<file path="config.mk">
export PLATFORM = asap7
export DESIGN_NAME = bramac_inst_seq
export DESIGN_NICKNAME = d
export VERILOG_FILES = /design/src/rtl/bramac_inst_seq.sv
export SDC_FILE = /design/constraint.sdc
export NUM_CORES = 1
export LEC_CHECK = 0
export BUFFER_PORTS_ARGS = -buffer_cell BUFx4_ASAP7_75t_R
export CELL_PAD_IN_SITES_DETAIL_PLACEMENT = 1
export CELL_PAD_IN_SITES_GLOBAL_PLACEMENT = 1
export CORE_ASPECT_RATIO = 1.4
export CORE_MARGIN = 2.5
export CORE_UTILIZATION = 39
export CORNER = BC
export CTS_CLUSTER_SIZE = 8
export DETAILED_ROUTE_END_ITERATION = 16
export GPL_TIMING_DRIVEN = 1
export HOLD_SLACK_MARGIN = 2.0
export MAX_ROUTING_LAYER = M5
export PLACE_DENSITY = 0.71
export SETUP_SLACK_MARGIN = 15.0
export SLEW_MARGIN = 20
export SYNTH_ARGS = -nofsm -noshare
export SYNTH_HDL_FRONTEND = slang
export SYNTH_SLANG_ARGS = --single-unit
</file>
<file path="constraint.sdc">
# times in ps, capacitances in fF
create_clock -name i_clk -period 375 [get_ports i_clk]
set_input_delay 18.75 -clock i_clk [delete_from_list [all_inputs] [get_ports i_clk]]
set_output_delay 18.75 -clock i_clk [all_outputs]
set_load 2 [all_outputs]
</file>
<file path="src/rtl/bramac_inst_seq.sv">
// bramac_inst_seq: turns a job descriptor plus a stream of activation
// pairs into the cycle-by-cycle BrAMAC instruction words for the
// downstream compute-mode FSM. The instruction word and status flags are
// registers; each one is loaded with the value that belongs to the state
// being entered, so it always describes the current state.
module bramac_inst_seq #(
    parameter int DWIDTH = 40
) (
    input  logic              i_clk,
    input  logic              i_reset,
    input  logic              i_job_valid,
    output logic              o_job_ready,
    input  logic [1:0]        i_job_mode,
    input  logic [7:0]        i_job_npairs,
    input  logic [6:0]        i_job_row_base,
    input  logic [1:0]        i_job_col_1,
    input  logic [1:0]        i_job_col_2,
    input  logic              i_job_reload,
    input  logic              i_act_valid,
    output logic              o_act_ready,
    input  logic [15:0]       i_act_data,
    output logic              o_comp_en,
    output logic [DWIDTH-1:0] o_inst,
    output logic              o_busy,
    output logic              o_job_done,
    output logic              o_err_cfg,
    output logic              o_err_underflow
);

    localparam logic [3:0] S_IDLE  = 4'd0;
    localparam logic [3:0] S_RST   = 4'd1;
    localparam logic [3:0] S_START = 4'd2;
    localparam logic [3:0] S_MODE  = 4'd3;
    localparam logic [3:0] S_LDW1  = 4'd4;
    localparam logic [3:0] S_LDW2  = 4'd5;
    localparam logic [3:0] S_RUN   = 4'd6;
    localparam logic [3:0] S_DRAIN = 4'd7;
    localparam logic [3:0] S_CLR   = 4'd8;

    // Strobe patterns, ordered {reset, start, done, copy_en}
    localparam logic [3:0] STB_NONE  = 4'b0000;
    localparam logic [3:0] STB_RESET = 4'b1000;
    localparam logic [3:0] STB_START = 4'b0100;
    localparam logic [3:0] STB_DONE  = 4'b0010;

    logic [3:0]        r_state;
    logic              r_bufFull;
    logic [15:0]       r_bufData;
    logic [1:0]        r_mode;
    logic [1:0]        r_col1;
    logic [1:0]        r_col2;
    logic              r_reload;
    logic [6:0]        r_row;
    logic [7:0]        r_left;
    logic [3:0]        r_ph;
    logic              r_starved;
    logic [DWIDTH-1:0] r_inst;
    logic              r_compEn;
    logic              r_busy;
    logic              r_jobDone;
    logic              r_errCfg;
    logic              r_errUnderflow;

    logic              w_jobFire;
    logic              w_actFire;
    logic              w_jobIllegal;
    logic              w_isLast;
    logic [3:0]        w_phP;
    logic [3:0]        w_phAdd;
    logic [3:0]        w_phAcc;
    logic [7:0]        w_a1;
    logic [7:0]        w_a2;
    logic [DWIDTH-1:0] w_cfg;

    // Strobes, row and input byte; mode/col fields are OR-ed in separately
    function automatic logic [DWIDTH-1:0] mkInst(input logic [3:0] strobes,
                                                 input logic [6:0] row,
                                                 input logic [7:0] din);
        logic [DWIDTH-1:0] v;
        v        = '0;
        v[24:21] = strobes;
        v[18:12] = row;
        v[7:0]   = din;
        return v;
    endfunction

    function automatic logic [DWIDTH-1:0] mkCfg(input logic [1:0] mode,
                                                input logic [1:0] col1,
                                                input logic [1:0] col2);
        logic [DWIDTH-1:0] v;
        v        = '0;
        v[20:19] = mode;
        v[11:10] = col1;
        v[9:8]   = col2;
        return v;
    endfunction

    // Activations arrive right-aligned; the array wants them left-aligned
    function automatic logic [7:0] alignAct(input logic [1:0] mode,
                                            input logic [7:0] a);
        case (mode)
            2'b01:   return {a[1:0], 6'b0};
            2'b10:   return {a[3:0], 4'b0};
            default: return a;
        endcase
    endfunction

    assign w_jobFire    = i_job_valid && o_job_ready;
    assign w_actFire    = i_act_valid && o_act_ready;
    assign w_jobIllegal = (i_job_mode == 2'b00) || (i_job_npairs == 8'd0);
    assign w_isLast     = (r_left == 8'd0);
    assign w_phAdd      = w_phP + 4'd1;
    assign w_phAcc      = w_phP + 4'd2;
    assign w_a1         = alignAct(r_mode, r_bufData[7:0]);
    assign w_a2         = alignAct(r_mode, r_bufData[15:8]);
    assign w_cfg        = mkCfg(r_mode, r_col1, r_col2);

    assign o_job_ready     = (r_state == S_IDLE) && r_bufFull && !i_reset;
    assign o_act_ready     = !r_bufFull && !i_reset;
    assign o_inst          = r_inst;
    assign o_comp_en       = r_compEn;
    assign o_busy          = r_busy;
    assign o_job_done      = r_jobDone;
    assign o_err_cfg       = r_errCfg;
    assign o_err_underflow = r_errUnderflow;

    // Bit precision of the running job sets the number of MAC phases per pair
    always_comb begin
        w_phP = 4'd8;
        case (r_mode)
            2'b01:   w_phP = 4'd2;
            2'b10:   w_phP = 4'd4;
            default: w_phP = 4'd8;
        endcase
    end

    // Sequencer: state, activation buffer and next-state instruction word
    always_ff @(posedge i_clk) begin
        if (i_reset) begin
            r_state        <= S_IDLE;
            r_bufFull      <= 1'b0;
            r_bufData      <= '0;
            r_mode         <= '0;
            r_col1         <= '0;
            r_col2         <= '0;
            r_reload       <= 1'b0;
            r_row          <= '0;
            r_left         <= '0;
            r_ph           <= '0;
            r_starved      <= 1'b0;
            r_inst         <= '0;
            r_compEn       <= 1'b0;
            r_busy         <= 1'b0;
            r_jobDone      <= 1'b0;
            r_errCfg       <= 1'b0;
            r_errUnderflow <= 1'b0;
        end else begin
            r_jobDone <= 1'b0;
            if (w_actFire) begin
                r_bufFull <= 1'b1;
                r_bufData <= i_act_data;
            end
            case (r_state)
                S_IDLE: begin
                    if (w_jobFire) begin
                        if (w_jobIllegal) begin
                            r_errCfg <= 1'b1;
                        end else begin
                            r_mode    <= i_job_mode;
                            r_col1    <= i_job_col_1;
                            r_col2    <= i_job_col_2;
                            r_reload  <= i_job_reload;
                            r_row     <= i_job_row_base;
                            r_left    <= i_job_npairs - 8'd1;
                            r_ph      <= '0;
                            r_starved <= 1'b0;
                            r_compEn  <= 1'b1;
                            r_busy    <= 1'b1;
                            r_state   <= S_RST;
                            r_inst    <= mkInst(STB_RESET, i_job_row_base, 8'h00)
                                         | mkCfg(i_job_mode, i_job_col_1, i_job_col_2);
                        end
                    end
                end
                S_RST: begin
                    r_state <= S_START;
                    r_inst  <= mkInst(STB_START, r_row, 8'h00) | w_cfg;
                end
                S_START: begin
                    r_state <= S_MODE;
                    r_inst  <= mkInst(STB_NONE, r_row, 8'h00) | w_cfg;
                end
                S_MODE: begin
                    r_state <= S_LDW1;
                    r_inst  <= mkInst(STB_NONE, r_row, w_a1) | w_cfg;
                end
                S_LDW1: begin
                    r_state <= S_LDW2;
                    r_inst  <= mkInst(STB_NONE, r_row + 7'd1, w_a2) | w_cfg;
                end
                S_LDW2: begin
                    r_state   <= S_RUN;
                    r_ph      <= '0;
                    r_bufFull <= 1'b0;
                    r_inst    <= mkInst(STB_NONE, r_row, 8'h00) | w_cfg;
                end
                S_RUN: begin
                    if (r_ph == w_phAcc) begin
                        if (w_isLast) begin
                            r_state <= S_DRAIN;
                            r_inst  <= mkInst(STB_NONE, r_row, 8'h00) | w_cfg;
                        end else begin
                            r_ph      <= '0;
                            r_row     <= r_row + 7'd2;
                            r_left    <= r_left - 8'd1;
                            r_starved <= 1'b0;
                            if (!r_starved) begin
                                r_bufFull <= 1'b0;
                            end
                            r_inst <= mkInst(STB_NONE, r_row + 7'd2, 8'h00) | w_cfg;
                        end
                    end else if (r_ph == w_phP) begin
                        r_ph <= r_ph + 4'd1;
                        if (w_isLast) begin
                            r_inst <= mkInst(STB_NONE, r_row, 8'h00) | w_cfg;
                        end else if (r_bufFull) begin
                            r_inst <= mkInst({3'b000, r_reload}, r_row + 7'd2, w_a1) | w_cfg;
                        end else begin
                            r_starved      <= 1'b1;
                            r_errUnderflow <= 1'b1;
                            r_inst <= mkInst({3'b000, r_reload}, r_row + 7'd2, 8'h00) | w_cfg;
                        end
                    end else if (r_ph == w_phAdd) begin
                        r_ph <= r_ph + 4'd1;
                        if (w_isLast) begin
                            r_inst <= mkInst(STB_DONE, r_row, 8'h00) | w_cfg;
                        end else begin
                            r_inst <= mkInst(STB_NONE, r_row + 7'd3,
                                             r_starved ? 8'h00 : w_a2) | w_cfg;
                        end
                    end else begin
                        r_ph   <= r_ph + 4'd1;
                        r_inst <= mkInst(STB_NONE, r_row, 8'h00) | w_cfg;
                    end
                end
                S_DRAIN: begin
                    r_state   <= S_CLR;
                    r_jobDone <= 1'b1;
                    r_inst    <= mkInst(STB_RESET, r_row, 8'h00) | w_cfg;
                end
                S_CLR: begin
                    r_state  <= S_IDLE;
                    r_inst   <= '0;
                    r_compEn <= 1'b0;
                    r_busy   <= 1'b0;
                end
                default: begin
                    r_state  <= S_IDLE;
                    r_inst   <= '0;
                    r_compEn <= 1'b0;
                    r_busy   <= 1'b0;
                end
            endcase
        end
    end

endmodule

</file>
<file path="asap7_excerpts/config.mk">
# Some lines of asap7/config.mk
# The design's config.mk overrides what is set with ?=.
export DONT_USE_CELLS          = *x1p*_ASAP7* *xp*_ASAP7*
export DONT_USE_CELLS          += SDF* ICG*
export IO_PLACER_H             ?= M4
export IO_PLACER_V             ?= M5
export PLACE_DENSITY ?= 0.60
export MIN_ROUTING_LAYER       ?= M2
export MIN_CLK_ROUTING_LAYER   ?= M4
export MAX_ROUTING_LAYER       ?= M7
</file>
<file path="asap7_excerpts/tech.lef">
# Some lines of asap7/lef/asap7_tech_1x_201209.lef
LAYER M1
  TYPE ROUTING ;
  DIRECTION VERTICAL ;
  PITCH 0.036 ;
  WIDTH 0.018 ;
END M1
LAYER M2
  TYPE ROUTING ;
  DIRECTION HORIZONTAL ;
  WIDTH 0.018 ;
  PITCH 0.045 0.036 ;
END M2
LAYER M3
  TYPE ROUTING ;
  DIRECTION VERTICAL ;
  PITCH 0.036 ;
  WIDTH 0.018 ;
END M3
LAYER M4
  TYPE ROUTING ;
  DIRECTION HORIZONTAL ;
  PITCH 0.048 ;
  WIDTH 0.024 ;
END M4
LAYER M5
  TYPE ROUTING ;
  DIRECTION VERTICAL ;
  PITCH 0.048 ;
  WIDTH 0.024 ;
END M5
LAYER M6
  TYPE ROUTING ;
  DIRECTION HORIZONTAL ;
  PITCH 0.064 ;
  WIDTH 0.032 ;
END M6
LAYER M7
  TYPE ROUTING ;
  DIRECTION VERTICAL ;
  PITCH 0.064 ;
  WIDTH 0.032 ;
  TYPE ROUTING ;
  DIRECTION VERTICAL ;
END M7
# Some lines of asap7/lef/asap7sc7p5t_28_R_1x_220121a.lef
SITE asap7sc7p5t
  CLASS CORE ;
  SIZE 0.054 BY 0.270 ;
END asap7sc7p5t
</file>
<file path="asap7_excerpts/setRC.tcl">
# Some lines of asap7/setRC.tcl
# Resistance in kohm and capacitance in fF, per um of wire. Final timing uses extracted values instead.
set_layer_rc -layer M2 -resistance 4.62311E-02 -capacitance 1.84542E-01
set_layer_rc -layer M3 -resistance 3.63251E-02 -capacitance 1.53955E-01
set_layer_rc -layer M4 -resistance 2.03083E-02 -capacitance 1.89434E-01
set_layer_rc -layer M5 -resistance 1.93005E-02 -capacitance 1.71593E-01
set_layer_rc -layer M6 -resistance 1.18619E-02 -capacitance 1.76146E-01
set_layer_rc -layer M7 -resistance 1.25311E-02 -capacitance 1.47030E-01
set_wire_rc -signal -resistance 3.23151E-02 -capacitance 1.73323E-01
set_wire_rc -clock -resistance 5.13971E-02 -capacitance 1.44549E-01
</file>
<file path="asap7_excerpts/cells.lib">
/* An excerpt, not the whole library; the values are those that the flow read. Cells: for some kinds
   of gate, the type with the most instances after synthesis of run 1. It also covers part of the
   worst setup path after layout of run 1. Some of that path's arcs have their delay table, with
   only the index points near the path's slews and loads. Where several tables fit an arc's edges,
   the slowest sets its delay; tables that set no delay on this path are left out. Further tables
   are examples, with their first few index points only. All files have the units and conditions of
   the first. Other cells, attributes and tables are omitted. */
/* asap7/lib/NLDM/asap7sc7p5t_AO_RVT_FF_nldm_211120.lib.gz */
library (asap7sc7p5t_AO_RVT_FF_nldm_211120) {
  delay_model : table_lookup;
  capacitive_load_unit (1,ff);
  leakage_power_unit : "1pW";
  time_unit : "1ps";
  voltage_unit : "1V";
  nom_temperature : 0;
  nom_voltage : 0.77;
  operating_conditions (PVT_0P77V_0C) {
    process : 1;
    temperature : 0;
    voltage : 0.77;
  }
  lu_table_template (delay_template_7x7_x1) {
    variable_1 : input_net_transition;
    variable_2 : total_output_net_capacitance;
  }
  cell (AO21x1_ASAP7_75t_R) {
    area : 0.08748;
    leakage_power () {
      value : 82.0151;
    }
    pin (Y) {
      direction : output;
      function : "(A1 * A2) + (B)";
      max_capacitance : 46.08;
    }
    pin (A1) {
      direction : input;
      capacitance : 0.620008;
    }
    pin (A2) {
      direction : input;
      capacitance : 0.634173;
    }
    pin (B) {
      direction : input;
      capacitance : 0.634463;
    }
  }
  cell (AOI211x1_ASAP7_75t_R) {
    area : 0.17496;
    pin (Y) {
      direction : output;
      function : "(!A1 * !B * !C) + (!A2 * !B * !C)";
      max_capacitance : 46.08;
      timing () {
        related_pin : "B";
        timing_sense : negative_unate;
        timing_type : combinational;
        when : "(!A1 * A2 * !C)";
        cell_rise (delay_template_7x7_x1) {
          index_1 ("10, 20");
          index_2 ("0.72, 1.44");
          values ( \
            "10.4852, 13.2972", \
            "12.3582, 15.5187" \
          );
        }
      }
    }
    pin (A1) {
      direction : input;
      capacitance : 0.91577;
    }
    pin (A2) {
      direction : input;
      capacitance : 0.997;
    }
    pin (B) {
      direction : input;
      capacitance : 0.975073;
    }
    pin (C) {
      direction : input;
      capacitance : 1.05968;
    }
  }
}
/* asap7/lib/NLDM/asap7sc7p5t_INVBUF_RVT_FF_nldm_220122.lib.gz */
library (asap7sc7p5t_INVBUF_RVT_FF_nldm_211120) {
  cell (BUFx2_ASAP7_75t_R) {
    area : 0.0729;
    leakage_power () {
      value : 86.9786;
    }
    pin (Y) {
      direction : output;
      function : "A";
      max_capacitance : 92.16;
    }
    pin (A) {
      direction : input;
      capacitance : 0.577042;
    }
  }
  cell (INVx1_ASAP7_75t_R) {
    area : 0.04374;
    leakage_power () {
      value : 32.6162;
    }
    pin (Y) {
      direction : output;
      function : "!A";
      max_capacitance : 46.08;
    }
    pin (A) {
      direction : input;
      capacitance : 0.683716;
    }
  }
}
/* asap7/lib/NLDM/asap7sc7p5t_OA_RVT_FF_nldm_211120.lib.gz */
library (asap7sc7p5t_OA_RVT_FF_nldm_211120) {
  lu_table_template (delay_template_7x7_x1) {
    variable_1 : input_net_transition;
    variable_2 : total_output_net_capacitance;
  }
  cell (OA211x2_ASAP7_75t_R) {
    area : 0.11664;
    leakage_power () {
      value : 109.87;
    }
    pin (Y) {
      direction : output;
      function : "(A1 * B * C) + (A2 * B * C)";
      max_capacitance : 92.16;
    }
    pin (A1) {
      direction : input;
      capacitance : 0.541166;
    }
    pin (A2) {
      direction : input;
      capacitance : 0.570419;
    }
    pin (B) {
      direction : input;
      capacitance : 0.437017;
    }
    pin (C) {
      direction : input;
      capacitance : 0.447261;
    }
  }
  cell (OAI21x1_ASAP7_75t_R) {
    area : 0.11664;
    pin (Y) {
      direction : output;
      function : "(!A1 * !A2) + (!B)";
      max_capacitance : 46.08;
      timing () {
        related_pin : "A2";
        timing_sense : negative_unate;
        timing_type : combinational;
        cell_rise (delay_template_7x7_x1) {
          index_1 ("10, 20");
          index_2 ("5.76, 11.52");
          values ( \
            "21.754, 36.3768", \
            "24.1873, 38.8103" \
          );
        }
      }
    }
    pin (A1) {
      direction : input;
      capacitance : 1.23921;
    }
    pin (A2) {
      direction : input;
      capacitance : 1.07892;
    }
    pin (B) {
      direction : input;
      capacitance : 1.37889;
    }
  }
}
/* asap7/lib/NLDM/asap7sc7p5t_SIMPLE_RVT_FF_nldm_211120.lib.gz */
library (asap7sc7p5t_SIMPLE_RVT_FF_nldm_250407) {
  lu_table_template (delay_template_7x7) {
    variable_1 : input_net_transition;
    variable_2 : total_output_net_capacitance;
  }
  cell (NAND2x1_ASAP7_75t_R) {
    area : 0.08748;
    pin (Y) {
      direction : output;
      function : "(!A) + (!B)";
      max_capacitance : 46.08;
      timing () {
        related_pin : "B";
        timing_sense : negative_unate;
        timing_type : combinational;
        cell_fall (delay_template_7x7) {
          index_1 ("40, 80");
          index_2 ("11.52, 23.04, 46.08");
          values ( \
            "37.7962, 60.9974, 107.375", \
            "48.427, 73.4517, 119.847" \
          );
        }
      }
    }
    pin (A) {
      direction : input;
      capacitance : 1.07898;
    }
    pin (B) {
      direction : input;
      capacitance : 1.08055;
    }
  }
  cell (NOR2x1_ASAP7_75t_R) {
    area : 0.08748;
    pin (Y) {
      direction : output;
      function : "(!A * !B)";
      max_capacitance : 46.08;
      timing () {
        related_pin : "A";
        timing_sense : negative_unate;
        timing_type : combinational;
        cell_rise (delay_template_7x7) {
          index_1 ("20, 40, 80, 160");
          index_2 ("1.44, 2.88, 5.76");
          values ( \
            "12.0373, 16.2116, 23.694", \
            "14.7139, 19.708, 28.227", \
            "18.1744, 24.5239, 34.8944", \
            "22.3245, 30.7872, 44.084" \
          );
        }
      }
    }
    pin (A) {
      direction : input;
      capacitance : 1.08944;
    }
    pin (B) {
      direction : input;
      capacitance : 1.10419;
    }
  }
  cell (OR4x1_ASAP7_75t_R) {
    area : 0.10206;
    pin (Y) {
      direction : output;
      function : "(A) + (B) + (C) + (D)";
      max_capacitance : 46.08;
      timing () {
        related_pin : "C";
        timing_sense : positive_unate;
        timing_type : combinational;
        cell_fall (delay_template_7x7) {
          index_1 ("10, 20, 40");
          index_2 ("0.72, 1.44");
          values ( \
            "25.9044, 28.7735", \
            "27.6714, 30.5369", \
            "30.6466, 33.6204" \
          );
        }
      }
    }
    pin (A) {
      direction : input;
      capacitance : 0.65693;
    }
    pin (B) {
      direction : input;
      capacitance : 0.613645;
    }
    pin (C) {
      direction : input;
      capacitance : 0.612334;
    }
    pin (D) {
      direction : input;
      capacitance : 0.630443;
    }
  }
}
/* asap7/lib/NLDM/asap7sc7p5t_SEQ_RVT_FF_nldm_220123.lib */
library (asap7sc7p5t_SEQ_RVT_FF_nldm_220123) {
  lu_table_template (delay_template_7x7) {
    variable_1 : input_net_transition;
    variable_2 : total_output_net_capacitance;
  }
  power_lut_template (passive_power_template_7x1) {
    variable_1 : input_transition_time;
  }
  cell (DFFHQNx1_ASAP7_75t_R) {
    area : 0.2916;
    leakage_power () {
      value : 150.698;
    }
    pin (QN) {
      direction : output;
      function : "IQN";
      max_capacitance : 46.08;
      timing () {
        related_pin : "CLK";
        timing_sense : non_unate;
        timing_type : rising_edge;
        cell_fall (delay_template_7x7) {
          index_1 ("20, 40");
          index_2 ("11.52, 23.04, 46.08");
          values ( \
            "69.46, 96.7046, 150.123", \
            "73.3693, 100.627, 154.045" \
          );
        }
      }
    }
    pin (CLK) {
      direction : input;
      capacitance : 0.52201;
      internal_power () {
        when : "(!D * !QN)";
        fall_power (passive_power_template_7x1) {
          index_1 ("5, 10, 20");
          values ( \
            "0.729938, 0.724046, 0.718802" \
          );
        }
      }
    }
    pin (D) {
      direction : input;
      capacitance : 0.62135;
    }
    ff (IQN,IQNN) {
      clocked_on : "CLK";
      next_state : "!D";
    }
  }
}
</file>
* Word level (Yosys, flattened, before mapping)
Index checks and enable logic that the tools add are counted.
Widths: inputs -> output; s select.
** Cells by class
- Add/sub/neg operators :: 8
- Equal/unequal tests :: 21
- Multiplexer cells :: 51
- Bitwise operators :: 16
- Reductions and logical operators :: 25
** Operator list (count)
- $pmux 40 s7 :: 1
- $mux 40 :: 5
- $or 19x21->21 :: 5
- $or 25x21->25 :: 2
- $pmux 8 s2 :: 3
- $mux 22 :: 2
- $or 22x21->22 :: 2
- $mux 8 :: 5
- $mux 4 :: 8
- $pmux 4 s8 :: 1
- $mux 7 :: 4
- $or 24x21->24 :: 1
- $mux 23 :: 1
- $or 23x21->23 :: 1
- $mux 21 :: 1
- $eq 4x3->1 const B :: 4
- $logic_not 8->1 :: 2
- $sub 8x1->8 const B :: 2
- $add 7x2->7 const B :: 2
- $mux 1 :: 14
- $pmux 7 s2 :: 1
- $eq 4x4->1 :: 3
- $ne 3x3->1 const B :: 4
- $pmux 4 s3 :: 1
- 25 further kinds :: 46
** Storage, ports and cells
- Bits in registers :: 92
- Logic and storage cells :: 137

* Logic depth before layout (Yosys ltp)
Gate-level depths: netlist of run 1.
- Word-level depth :: 9
- Depth in mapped cells :: 10
- Gate-level depth less buffers :: 8

* Worst setup path before layout of run 1
No wires, ideal clock.
- Kind :: register to register
- Start point :: reg r_ph[3]
- End point :: reg r_inst[4], in the netlist o_inst[4]
- Setup time :: 13.2 ps
- Arrival :: 231.8 ps
- Setup slack :: 130.1 ps
- Stages on the path, launching flop included :: 10
- Path buffers :: 1
- Clock period less this slack :: 244.9 ps
- Path through :: DFFHQNx1 > INVx1 > AND4x2 > OA31x2 > NOR2x2 > OR4x1 > BUFx6f > OA21x2 > OA211x2 > AOI211x1
** Between the ends
- Longest elaborated chain between the ends :: 5
- Elaborated cells on any way between the ends :: 7
** Ends and longest elaborated chain
- from (decl) :: line 55 : logic [3:0] r_ph;
- from (signal assigned) :: line 223 : r_ph <= r_ph + 4'd1;
- from (signal assigned) :: line 234 : r_ph <= r_ph + 4'd1;
- from (signal assigned) :: line 242 : r_ph <= r_ph + 4'd1;
- $eq 4x4->1 :: line 233 : end else if (r_ph == w_phAdd) begin
- $mux 40 :: line 233
- $mux 40 :: line 222 : end else if (r_ph == w_phP) begin
- $mux 40 * :: line 208 : if (r_ph == w_phAcc) begin
- $pmux 40 s7 * :: line 163 : case (r_state)
- to (signal assigned) :: line 211 : r_inst <= mkInst(STB_NONE, r_row, 8'h00) | w_cfg;
- to (signal assigned) :: line 225 : r_inst <= mkInst(STB_NONE, r_row, 8'h00) | w_cfg;
- to (signal assigned) :: line 236 : r_inst <= mkInst(STB_DONE, r_row, 8'h00) | w_cfg;
- to (decl) :: line 57 : logic [DWIDTH-1:0] r_inst;
Mark *: on every way between the ends. The rest lies on a longest branch, timed or not.
A chain may end at the register's enable or synchronous reset.

* Worst setup path after layout of run 1
- Start point :: reg r_state[1]
- End point :: reg r_inst[7], in the netlist o_inst[7]
** Between the ends
- Longest elaborated chain between the ends :: 6
- Elaborated cells on any way between the ends :: 16
** Ends and longest elaborated chain
- from (decl) :: line 46 : logic [3:0] r_state;
- from (signal assigned) :: line 140 : r_state <= S_IDLE;
- from (signal assigned) :: line 179 : r_state <= S_RST;
- from (signal assigned) :: line 186 : r_state <= S_START;
- $logic_not 4->1 :: line 118, 163
- $logic_and 1x1->1 (2 in a row) :: line 118 : assign o_job_ready = (r_state == S_IDLE) && r_bufFull && !i_reset;
- $logic_and 1x1->1 :: line 108 : assign w_jobFire = i_job_valid && o_job_ready;
- $ne 2x2->1 (no line)
- $reduce_and 2->1 (no line)
- to (signal assigned) :: line 180 : r_inst <= mkInst(STB_RESET, i_job_row_base, 8'h00)
- to (signal assigned) :: line 187 : r_inst <= mkInst(STB_START, r_row, 8'h00) | w_cfg;
- to (signal assigned) :: line 191 : r_inst <= mkInst(STB_NONE, r_row, 8'h00) | w_cfg;
Parallel ways exist; a longest one is shown, timed or not.

* Use of the excerpt's cells after synthesis of run 1
** Cells by type
- DFFHQNx1 :: count 77, area 22.453 sq um
- INVx1 :: count 74, area 3.237 sq um
- AO21x1 :: count 54, area 4.724 sq um
- BUFx2 :: count 53, area 3.864 sq um
- OA211x2 :: count 37, area 4.316 sq um
- NAND2x1 :: count 34, area 2.974 sq um
- NOR2x1 :: count 28, area 2.449 sq um
- OAI21x1 :: count 11, area 1.283 sq um
- OR4x1 :: count 11, area 1.123 sq um
- AOI211x1 :: count 10, area 1.750 sq um
- other types (30) :: count 218, area 24.349 sq um
- total :: count 607, area 72.521 sq um

* Cell delays on the worst setup path of the routed design of run 1
Extracted parasitics: loads include the wires, and delays are computed at the effective capacitance, not at the whole load.
** Start of the path
- Kind :: register to register
- Launch clock arrival :: 48.6 ps
** Arcs
- DFFHQNx1 :: arc CLK -> QN, edge in and out rise -> fall, input wire delay 0.0 ps, slew at the input 21.0 ps, fanout 13, load capacitance 11.62 fF, cell delay 69.5 ps, arrival at the output 118.2 ps
- NOR2x1 :: arc A -> Y, edge in and out fall -> rise, input wire delay 1.0 ps, slew at the input 68.3 ps, fanout 6, load capacitance 5.47 fF, cell delay 31.3 ps, arrival at the output 150.4 ps
- NAND2x1 :: arc B -> Y, edge in and out rise -> fall, input wire delay 1.3 ps, slew at the input 45.0 ps, fanout 15, load capacitance 13.04 fF, cell delay 41.2 ps, arrival at the output 193.0 ps
- BUFx3 :: arc A -> Y, edge in and out fall -> fall, input wire delay 0.7 ps, slew at the input 68.6 ps, fanout 19, load capacitance 17.63 fF, cell delay 38.2 ps, arrival at the output 231.9 ps
- OR4x1 :: arc C -> Y, edge in and out fall -> fall, input wire delay 3.9 ps, slew at the input 38.8 ps, fanout 1, load capacitance 1.22 fF, cell delay 32.5 ps, arrival at the output 268.3 ps
- OAI21x1 :: arc A2 -> Y, edge in and out fall -> rise, input wire delay 0.1 ps, slew at the input 13.5 ps, fanout 4, load capacitance 6.13 fF, cell delay 23.3 ps, arrival at the output 291.7 ps
- OAI21x1 :: arc B -> Y, edge in and out rise -> fall, input wire delay 0.5 ps, slew at the input 42.6 ps, fanout 1, load capacitance 0.48 fF, cell delay 11.4 ps, arrival at the output 303.5 ps
- OA211x2 :: arc B -> Y, edge in and out fall -> fall, input wire delay 0.0 ps, slew at the input 13.3 ps, fanout 1, load capacitance 1.04 fF, cell delay 27.4 ps, arrival at the output 330.9 ps
- AOI211x1 :: arc B -> Y, edge in and out fall -> rise, input wire delay 0.1 ps, slew at the input 10.1 ps, fanout 1, load capacitance 0.73 fF, cell delay 10.5 ps, arrival at the output 341.5 ps
** End of the path
- Arrival :: 341.6 ps
- Data required time :: 411.6 ps
- Setup slack :: 70.0 ps

==> results of run 1 <==
==> what timing repair did <==
action,CTS,global route
hold endpoints to repair,27,0
hold buffers,45,0
setup endpoints to repair,0,0
==> worst max-delay path, stage by stage, from the launching register on <==
cell and delay (ps):
DFFHQNx1 70, NOR2x1 31, NAND2x1 41, BUFx3 38, OR4x1 33, OAI21x1 23
OAI21x1 11, OA211x2 27, AOI211x1 11
==> stage by stage <==
stage | hold WS, ps | power [W] | instances
final | 4.83 | 0.00115 | 822
after global routing | 2.12 | 0.00118 | 822
after CTS | 2.34 | 0.00115 | 822
after detailed placement | 36.7 | 0.000881 | 761
after global placement | 36.3 | 0.000879 | 761
after floorplan | 22.3 | 0.000769 | 621
==> cell usage after synthesis (all sizes together), types with 3 or more instances <==
cell type / number / share of area (%)
AND2: 28 / 3.4
AND3: 16 / 1.9
AND4: 15 / 2.2
AND5: 4 / 0.88
AO21: 54 / 6.5
AO22: 7 / 1.3
AO221: 5 / 1.0
AO32: 10 / 1.6
AOI21: 16 / 2.6
AOI211: 10 / 2.4
BUF: 61 / 6.5
DFFHQN: 77 / 31
INV: 76 / 4.7
NAND2: 34 / 4.1
NOR2: 29 / 3.6
OA21: 24 / 3.4
OA211: 37 / 6.0
OA22: 3 / 0.60
OAI21: 11 / 1.8
OAI22: 13 / 2.6
OR2: 9 / 1.1
OR3: 31 / 3.7
OR4: 11 / 1.5
OR5: 3 / 0.48
XNOR2: 9 / 2.0
XOR2: 6 / 1.3
==> state kept, by name, indices dropped and copies added (netlist names), 2 cells and up <==
name / cells
o_inst: 25
r_bufData: 16
r_col1: 2
r_col2: 2
r_left: 8
r_mode: 2
r_ph: 4
r_row: 7
r_state: 4
==> report_power, final <==
| group | internal, W | switching [W] | leakage, nW | total, W |
|---|---|---|---|---|
| Sequential | 0.000387 | 0.0000402 | 12.6 | 0.000427 |
| Clock | 0.000139 | 0.000133 | 2.01 | 0.000272 |
| Combinational | 0.000223 | 0.000227 | 39.6 | 0.000449 |
==> layout make-up <==
type                       count  area share [%]
clock buffer                  11            2.08
clock inverter                 5            1.08
inverter                      76            3.96
multi-input combinational    392            48.6
sequential                    77            26.0
tap                          118            3.99
tie                           15           0.761
timing repair buffer         128            13.5
==> cells by family (layout without fill, tap and decap cells) <==
group	Yosys count	count (layout)
AO/OA/AOI/OAI	196	196
XOR/XNOR	15	15
buffers and inverters	137	220
flip-flops	77	77
other	1	15
AND/OR/NAND/NOR	181	181
==> routing by layer <==
| metal | routed length [um] | track usage (%) |
|---|---|---|
| M2 | 699 | 12.6 |
| M3 | 1140 | 16.5 |
| M4 | 171 | 3.13 |
| M5 | 59 | 1.64 |
| M6 | 0 | - |
| M7 | 0 | - |
==> how the worst max path moves through the flow <==
stage,start,to
6_report,r_state[1]$_SDFFE_PP0P_,o_inst[7]$_SDFFE_PP0P_
5_1_grt,r_state[1]$_SDFFE_PP0P_,o_inst[4]$_SDFFE_PP0P_
4_1_cts,r_state[1]$_SDFFE_PP0P_,o_inst[4]$_SDFFE_PP0P_
3_5_place_dp,r_state[1]$_SDFFE_PP0P_,o_inst[7]$_SDFFE_PP0P_
3_3_place_gp,r_state[1]$_SDFFE_PP0P_,o_inst[5]$_SDFFE_PP0P_
2_1_floorplan,r_ph[3]$_SDFFE_PP0P_,o_inst[4]$_SDFFE_PP0P_
==> reports/results.ini, run 1 <==
[worst_setup_path]
r2r_end = o_inst[7]$_SDFFE_PP0P_
reg2regPathDepth = 8
cp_max_fo = 19
arrival_ps = 342
r2r_slack_ps = 70
rr_startpoint = r_state[1]$_SDFFE_PP0P_
start_kind = flip-flop
worstPathRequired_ps = 412
end_kind = flip-flop
crit_type = flip-flop to flip-flop

[clock_network]
clk_latency_ps = 50
cts_tree = built
htree_levels = 3
clkTransAtPathRegs_ps = 21
cts_sinks = 77
postCtsSetupRepairBufs = 0
cts_buffers = 9
cts_root_buf = BUFx4
ctsLongestPathBuffers = 2
cts_resized = 0

[sta]
rsz0062_at_grt = no
finalClockSkew_ps = 4.66
worst_pin_slew_ps = 151
setup_viol = 0
setup_tns_ps = 0
finalCritPeriodShare_pct = 81.3
hold_viol = 0
fin_ws_ps = 70.0
maxClockFrequency_mhz = 3280
drv_slew = 0
slew_headroom_pct = 52.9
period_minus_slack_ps = 305

[finish]
seqCellArea_um2 = 22.5
layout_common_cells = 82 x BUFx4, 77 x DFFHQNx1, 74 x INVx1
num_antenna_cells = 0
drive_above_1_share_pct = 38.4
fin_util_pct = 47.3
fillCellCount = 1244
layout_commonest_cell = BUFx4
nNetsFinal = 741
multi_input_area_um2 = 41.9
final_area_um2 = 86.2
area_growth_pct = 18.9

[grt]
grt_overflow = 0
grt_pass1_wl_mm = 3.10
grt_pass1_vias = 5725
grt_max_degree = 41
grt_usage_pct = 9.20

[synthesis]
synth-xor-area-share_pct = 3.32
synth_comb_area_leader = compound AO/OA/AOI/OAI gates
netlist_area_um2 = 72.5
synthAdderAreaFrac_pct = 0
synth-seq-cells = 77
ys.flop_type = DFFHQNx1
synth_compound_area_share_pct = 31.2
synthSimpleGateAreaFrac_pct = 23.3
avgSynthCellArea_um2 = 0.119
async_reset_ff_share_pct = 0
synth_cells = 607
synth-warning-count = 1
ys_seq_area_share_pct = 31.0
synth_cell_types = 40

[detailed_routing]
antenna_left = 0
drtIter0Drc = 134
wirelength_mm = 2.06
routedWlPerCell_um = 2.51
vias_per_cell = 6.97
dr.pass1.iters = 6
num_vias = 5731
drc_errors = 0

[floorplan]
dieWidth_um = 16.5
fp-row-count = 59
initial_core_util_pct = 39.8
dieArea_um2 = 349
fp.dieH_um = 21.1
ios = 89
core_um2 = 182

[placed_design]
numPortBuffers = 73
place_ws_ps = 79.4
dp_hpwl_mm = 1.56
place_congestion = 0.623
placed_area_um2 = 80.2

[hold_path]
hp-class = primary input to flip-flop
min_path_cells = 3
hold-path-endpoint = o_inst[9]$_SDFFE_PP0P_
hp-start = i_job_col_2[1]

[job]
cap_viol_max_count = 0

[pwr]
p_leak_nw = 54.2
power.density_nw_per_um2 = 13300
peakVddDrop_mv = 4.47

[outcome]
status = complete, no violations

(Power assumes the default switching activity.)
==> run 2, diff against run 1 <==
--- a/config.mk
+++ b/config.mk
@@ -17,7 +17,7 @@
 export GPL_TIMING_DRIVEN = 1
 export HOLD_SLACK_MARGIN = 2.0
 export MAX_ROUTING_LAYER = M5
-export PLACE_DENSITY = 0.71
+export PLACE_DENSITY = 0.74
 export SETUP_SLACK_MARGIN = 15.0
 export SLEW_MARGIN = 20
 export SYNTH_ARGS = -nofsm -noshare
==> constraint.sdc (replaced) <==
# times in ps, capacitances in fF
create_clock -name i_clk -period 270 [get_ports i_clk]
set_input_delay 13.5 -clock i_clk [delete_from_list [all_inputs] [get_ports i_clk]]
set_output_delay 13.5 -clock i_clk [all_outputs]
set_load 2 [all_outputs]
==> run 2 against run 1 <==
  * Register-to-register slack worse by 50 ps
  * Wire length up 3.1%
  * Via count up 4.7%
  * Utilization up 1.0 points
  * Hold slack worse by 0.53 ps
  * Critical path depth unchanged
  * Combinational power up 48%
  * Setup slack worse by 50 ps
  * Power up 40%
==> reports/results.ini, run 2 (same netlist as run 1, synthesis figures left out) <==
[outcome]
status = complete, no violations

[detailed_routing]
routedWlPerCell_um = 2.50  ; -0.30%
antenna_left = 0  ; unchanged
drtIter0Drc = 125  ; -6.7%
wirelength_mm = 2.13  ; +3.1%
num_vias = 6001  ; +4.7%
dr.pass1.iters = 4  ; -2
drc_errors = 0  ; unchanged
vias_per_cell = 7.06  ; +1.3%

[sta]
drv_slew = 0  ; unchanged
fin_ws_ps = 20.2  ; -49.8 ps
hold_viol = 0  ; unchanged
slew_headroom_pct = 64.7  ; +12 points
finalCritPeriodShare_pct = 92.5  ; +11 points
worst_pin_slew_ps = 113  ; -38.0 ps
finalClockSkew_ps = 3.79  ; -0.869 ps
period_minus_slack_ps = 250  ; -55.2 ps
setup_tns_ps = 0  ; unchanged
rsz0062_at_grt = no
whs_ps = 4.31  ; -0.526 ps
maxClockFrequency_mhz = 4000  ; +22%
setup_viol = 0  ; unchanged

[floorplan]
ios = 89  ; unchanged
dieWidth_um = 16.5  ; unchanged
core_um2 = 182  ; unchanged
initial_core_util_pct = 39.8  ; unchanged
fp.dieH_um = 21.1  ; unchanged
fp-row-count = 59  ; unchanged
dieArea_um2 = 349  ; unchanged

[clock_network]
cts_root_buf = BUFx4
clk_latency_ps = 49  ; -2 ps
cts_buffers = 9  ; unchanged
ctsLongestPathBuffers = 2  ; unchanged
htree_levels = 3  ; unchanged
cts_tree = built
clkTransAtPathRegs_ps = 19  ; -2 ps
cts_sinks = 77  ; unchanged

[finish]
num_antenna_cells = 0  ; unchanged
layout_commonest_cell = BUFx4
largest_reg_flops = 25  ; unchanged
fillCellCount = 1264  ; +1.6%
drive_above_1_share_pct = 41.3  ; +2.9 points
multi_input_area_um2 = 41.9  ; about the same
seqCellArea_um2 = 22.5  ; +0.19%
nNetsFinal = 769  ; +3.8%
final_area_um2 = 88.1  ; +2.2%
fin_util_pct = 48.3  ; +1.0 points
layout_common_cells = 82 x BUFx4, 74 x INVx1, 74 x DFFHQNx1
area_growth_pct = 21.5

[worst_setup_path]
cp_max_fo = 7  ; -12
r2r_end = o_inst[5]$_SDFFE_PP0P_
reg2regPathDepth = 8  ; unchanged
r2r_slack_ps = 20  ; -50 ps
crit_chain = INVx2 > AND4x2 > OA31x2 > NOR2x2 > OR4x1 > OA21x2 > OA211x2 > AOI211x1
critical_path.slowest_cell = DFFHQNx2
worstPathRequired_ps = 304  ; -107 ps
cpLargestDelayFamily = compound AO/OA/AOI/OAI gates
crit_buf_inv = 1  ; unchanged
critPathMaxStageDelay_ps = 55  ; -14 ps
crit_type = flip-flop to flip-flop
arrival_ps = 284  ; -58 ps
end_kind = flip-flop
start_kind = flip-flop
rr_startpoint = r_mode[1]$_SDFFE_PP0P_

[hold_path]
hold-path-endpoint = r_row[0]$_SDFFE_PP0P_
hp-start = i_job_row_base[0]
min_path_cells = 5  ; +2
hp-class = primary input to flip-flop

[placed_design]
place_ws_ps = 14.2  ; -65.2 ps
placed_area_um2 = 81.9  ; +2.1%
numPortBuffers = 73  ; unchanged
dp_hpwl_mm = 1.63  ; +4.3%
place_congestion = 0.632  ; +1.4%

[grt]
grt_max_degree = 41  ; unchanged
grt_pass1_vias = 5890  ; +2.9%
grt_overflow = 0  ; unchanged
grt_usage_pct = 9.60  ; +0.40 points
grt_pass1_wl_mm = 3.26  ; +5.2%

[pwr]
peakVddDrop_mv = 3.63  ; -19%
p_leak_nw = 57.5  ; +6.1%
power.density_nw_per_um2 = 18200  ; +37%

[job]
cap_viol_max_count = 0  ; unchanged

run 2: cell types whose count changed in the layout (fill, tap and decap cells not counted), moves of 2 or more:
cell          before  now
DFFHQNx1          77   74
CKINVDCx5p33       2    0
BUFx12             0    2
DFFHQNx2           0    3
BUFx2             45   53
BUFx3             10   31
run 2: final cells by class:
type                            count  share of cell area, %
Sequential cell                    77                   25.5
Clock buffer                       15                   2.37
Tap cell                          118                   3.91
Clock inverter                      1                 0.0827
Tie cell                           15                  0.745
Timing Repair Buffer              156                   15.9
Multi-Input combinational cell    392                   47.6
Inverter                           76                   3.87
run 2: layer usage:
metal | global-route usage (%) | vias to the layer above | routed length, um
M7 | - | - | 0
M6 | - | 0 | 0
M5 | 1.89 | 0 | 66
M4 | 2.72 | 61 | 184
M3 | 16.9 | 295 | 1170
M2 | 13.7 | 3308 | 711
M1 | - | 2337 | -
run 2: stage by stage:
stage	total power, W	std cells
6_report	0.00161	850
5_1_grt	0.00166	850
4_1_cts	0.00161	847
3_5_place_dp	0.00125	780
3_3_place_gp	0.00124	780
2_1_floorplan	0.00107	621
run 2: timing repair:
item	CTS	global route
setup endpoints to repair	0	6
hold endpoints to repair	30	0
setup buffers	0	3
gates resized for setup	0	4
hold buffers	51	0
run 2: worst register-to-register path: cells and delay by family (launching register included):
family          cells  stage delay [ps]
compound gates      4               87
buf+inv             1               14
flops               1               55
simple gates        3               80
run 2: worst max path at each step:
stage	slack (ps)	cells past startpoint	to	startpoint
floorplan	25	9	o_inst[4]$_SDFFE_PP0P_	r_ph[3]$_SDFFE_PP0P_
global placement	15	8	o_inst[17]$_SDFFE_PP0P_	r_ph[2]$_SDFFE_PP0P_
detailed placement	14	8	o_inst[17]$_SDFFE_PP0P_	r_ph[2]$_SDFFE_PP0P_
CTS	15	8	o_inst[5]$_SDFFE_PP0P_	r_ph[2]$_SDFFE_PP0P_
global route	15	8	o_inst[5]$_SDFFE_PP0P_	r_mode[1]$_SDFFE_PP0P_
finish	20	8	o_inst[5]$_SDFFE_PP0P_	r_mode[1]$_SDFFE_PP0P_
run 2: power by group:
group          internal, W  switching [W]  leakage (nW)
Sequential        0.000539      0.0000479          12.7
Combinational     0.000331       0.000333          43.0
Clock             0.000198       0.000159          1.82
==> run 3, diff against run 2 <==
--- a/config.mk
+++ b/config.mk
@@ -9,7 +9,7 @@
 export CELL_PAD_IN_SITES_DETAIL_PLACEMENT = 1
 export CELL_PAD_IN_SITES_GLOBAL_PLACEMENT = 1
 export CORE_ASPECT_RATIO = 1.4
-export CORE_MARGIN = 2.5
+export CORE_MARGIN = 1.5
 export CORE_UTILIZATION = 39
 export CORNER = BC
 export CTS_CLUSTER_SIZE = 8
==> run 3 against run 2 <==
  * Maximum frequency up 0.36%
  * Flip-flop and latch count unchanged
  * Utilization decreased by 0.31 points
  * Critical path depth stayed put
  * Setup slack improved by 0.90 ps
  * Non-clock buffer count grew 1
  * Combinational power shrank 0.9%
  * Hold slack got worse by 0.96 ps
  * Via count shrank 1.0%
  * Register-to-register slack about the same
  * Highest routed layer unchanged
  * Global-route usage is 2.0 points higher
==> reports/results.ini, run 3 (same netlist as run 1, synthesis figures left out) <==
[worst_setup_path]
crit_start = r_ph[3]$_SDFFE_PP0P_
arrival_ps = 285  ; about the same
cp_max_fo = 7  ; unchanged
rr_startpoint = r_ph[3]$_SDFFE_PP0P_
worstPathRequired_ps = 306  ; +2 ps
r2r_end = o_inst[6]$_SDFFE_PP0P_
critPathMaxStageDelay_ps = 53  ; -2 ps
cp.depth = 8  ; unchanged
critical_path.slowest_cell = DFFHQNx2
reg2regPathDepth = 8  ; unchanged
end_kind = flip-flop
cpLargestDelayFamily = compound AO/OA/AOI/OAI gates
start_kind = flip-flop
crit_type = flip-flop to flip-flop
r2r_slack_ps = 21  ; about the same
crit_end = o_inst[6]$_SDFFE_PP0P_
crit_chain = INVx1 > AND4x2 > OA31x2 > NOR2x2 > OR4x1 > OA21x2 > OA211x2 > AOI211x1
crit_buf_inv = 1  ; unchanged

[sta]
finalCritPeriodShare_pct = 92.2  ; -0.34 points
finalClockSkew_ps = 3.38  ; -0.404 ps
setup_tns_ps = 0  ; unchanged
maxClockFrequency_mhz = 4020  ; +0.36%
period_minus_slack_ps = 249  ; -0.905 ps
hold_viol = 0  ; unchanged
slew_headroom_pct = 64.7  ; about the same
drv_slew = 0  ; unchanged
rsz0062_at_grt = yes
fin_ws_ps = 21.1  ; +0.905 ps
setup_viol = 0  ; unchanged
worst_pin_slew_ps = 113  ; +0.204 ps

[grt]
grt_max_degree = 41  ; unchanged
grt_pass1_wl_mm = 3.13  ; -4.3%
grt_overflow = 0  ; unchanged
grt_pass1_vias = 5916  ; +0.44%
grt_usage_pct = 11.6  ; +2.0 points

[pwr]
p_leak_nw = 57.5  ; -0.10%
peakVddDrop_mv = 4.40  ; +21%
power.density_nw_per_um2 = 18000  ; -1.5%
total_power_w = 0.00158  ; -1.7%

[outcome]
status = complete, no violations

[clock_network]
cts_buffers = 9  ; unchanged
clk_latency_ps = 50  ; about the same
htree_levels = 3  ; unchanged
cts_sinks = 77  ; unchanged
ctsLongestPathBuffers = 2  ; unchanged
cts_tree = built
clkTransAtPathRegs_ps = 18  ; about the same
cts_root_buf = BUFx4

[hold_path]
hp-class = primary input to flip-flop
min_path_cells = 5  ; unchanged
hp-start = i_job_row_base[0]

[detailed_routing]
drc_errors = 0  ; unchanged
vias_per_cell = 6.99  ; -0.93%
antenna_left = 0  ; unchanged
wirelength_mm = 2.02  ; -5.1%
num_vias = 5938  ; -1.0%
routedWlPerCell_um = 2.38  ; -5.0%
drtIter0Drc = 108  ; -14%
dr.pass1.iters = 4  ; unchanged

[floorplan]
initial_core_util_pct = 39.6  ; -0.19 points
fp.dieH_um = 19.1  ; -9.5%
fp-row-count = 59  ; unchanged
core_um2 = 183  ; +0.47%
dieWidth_um = 14.5  ; -12%
dieArea_um2 = 278  ; -20%
ios = 89  ; unchanged

[placed_design]
dp_cells = 782  ; +0.26%
numPortBuffers = 73  ; unchanged
place_congestion = 0.608  ; -3.9%
place_ws_ps = 17.8  ; +3.58 ps
dp_hpwl_mm = 1.51  ; -7.1%
placed_area_um2 = 82.0  ; +0.14%

[finish]
area_growth_pct = 21.3
nNetsFinal = 770  ; +0.13%
layout_commonest_cell = BUFx4
drive_above_1_share_pct = 41.2  ; -0.080 points
final_area_um2 = 87.9  ; -0.18%
finalNonFillerCells = 849  ; -0.12%
largest_reg_flops = 25  ; unchanged
layout_common_cells = 82 x BUFx4, 74 x INVx1, 73 x DFFHQNx1
num_antenna_cells = 0  ; unchanged

[job]
cap_viol_max_count = 0  ; unchanged

==> run 3: cell types whose count changed in the layout (fill, tap and decap cells not counted), sizes merged <==
cell  delta
INV      +1
BUF      -2
==> run 3: report_power, final <==
part | internal, W | switching (W) | total (W)
Clock | 0.000182 | 0.000157 | 0.000339
Sequential | 0.000539 | 0.0000446 | 0.000584
Combinational | 0.000327 | 0.000331 | 0.000658
Total | 0.00105 | 0.000532 | 0.00158
==> run 3: metrics by stage <==
step                hold slack [ps]  utilization, %
floorplan                      17.1               -
global placement               34.5            44.8
detailed placement             34.6            44.8
CTS                            2.12            47.9
global route                   2.02            48.0
finish                         3.34            48.0
==> run 3: cell type report <==
type / count / area (um2)
Fill cell: 1290 / 95.3
Multi-Input combinational cell: 392 / 41.9
Timing Repair Buffer: 157 / 14.1
Inverter: 76 / 3.41
Clock buffer: 12 / 1.82
Tap cell: 118 / 3.44
Clock inverter: 2 / 0.146
Sequential cell: 77 / 22.5
Tie cell: 15 / 0.656
==> run 3: worst reg2reg max path, stage delays in order, from the launching register on <==
cell and delay, ps:
DFFHQNx2 53, INVx1 17, AND4x2 32, OA31x2 30, NOR2x2 15, OR4x1 32, OA21x2 22, OA211x2 24
AOI211x1 11
==> run 3: worst min path at each step <==
| stage | slack [ps] | end |
|---|---|---|
| final | 3 | r_row[0]$_SDFFE_PP0P_ |
| after global routing | 2 | r_row[4]$_SDFFE_PP0P_ |
| after CTS | 2 | r_row[0]$_SDFFE_PP0P_ |
| after detailed placement | 35 | r_bufData[3]$_SDFFE_PP0P_ |
| after global placement | 34 | r_bufData[5]$_SDFFE_PP0P_ |
| after floorplan | 17 | r_bufData[1]$_SDFFE_PP0P_ |
==> run 3: repair_timing <==
action                                  4_1_cts  5_1_grt
gates resized for setup                       0        4
endpoints found under the setup margin        0        6
hold endpoints to repair                     30        0
hold buffers                                 51        0
setup buffers                                 0        2
==> run 3: metal layers <==
| layer | global-route usage [%] | vias up | share of wire (%) | wire length (um) |
|---|---|---|---|---|
| M1 | - | 2337 | - | - |
| M2 | 16.8 | 3252 | 34 | 681 |
| M3 | 20.5 | 288 | 55 | 1110 |
| M4 | 2.41 | 61 | 7.1 | 144 |
| M5 | 3.09 | 0 | 4.4 | 89 |
| M6 | - | 0 | 0 | 0 |
| M7 | - | - | 0 | 0 |
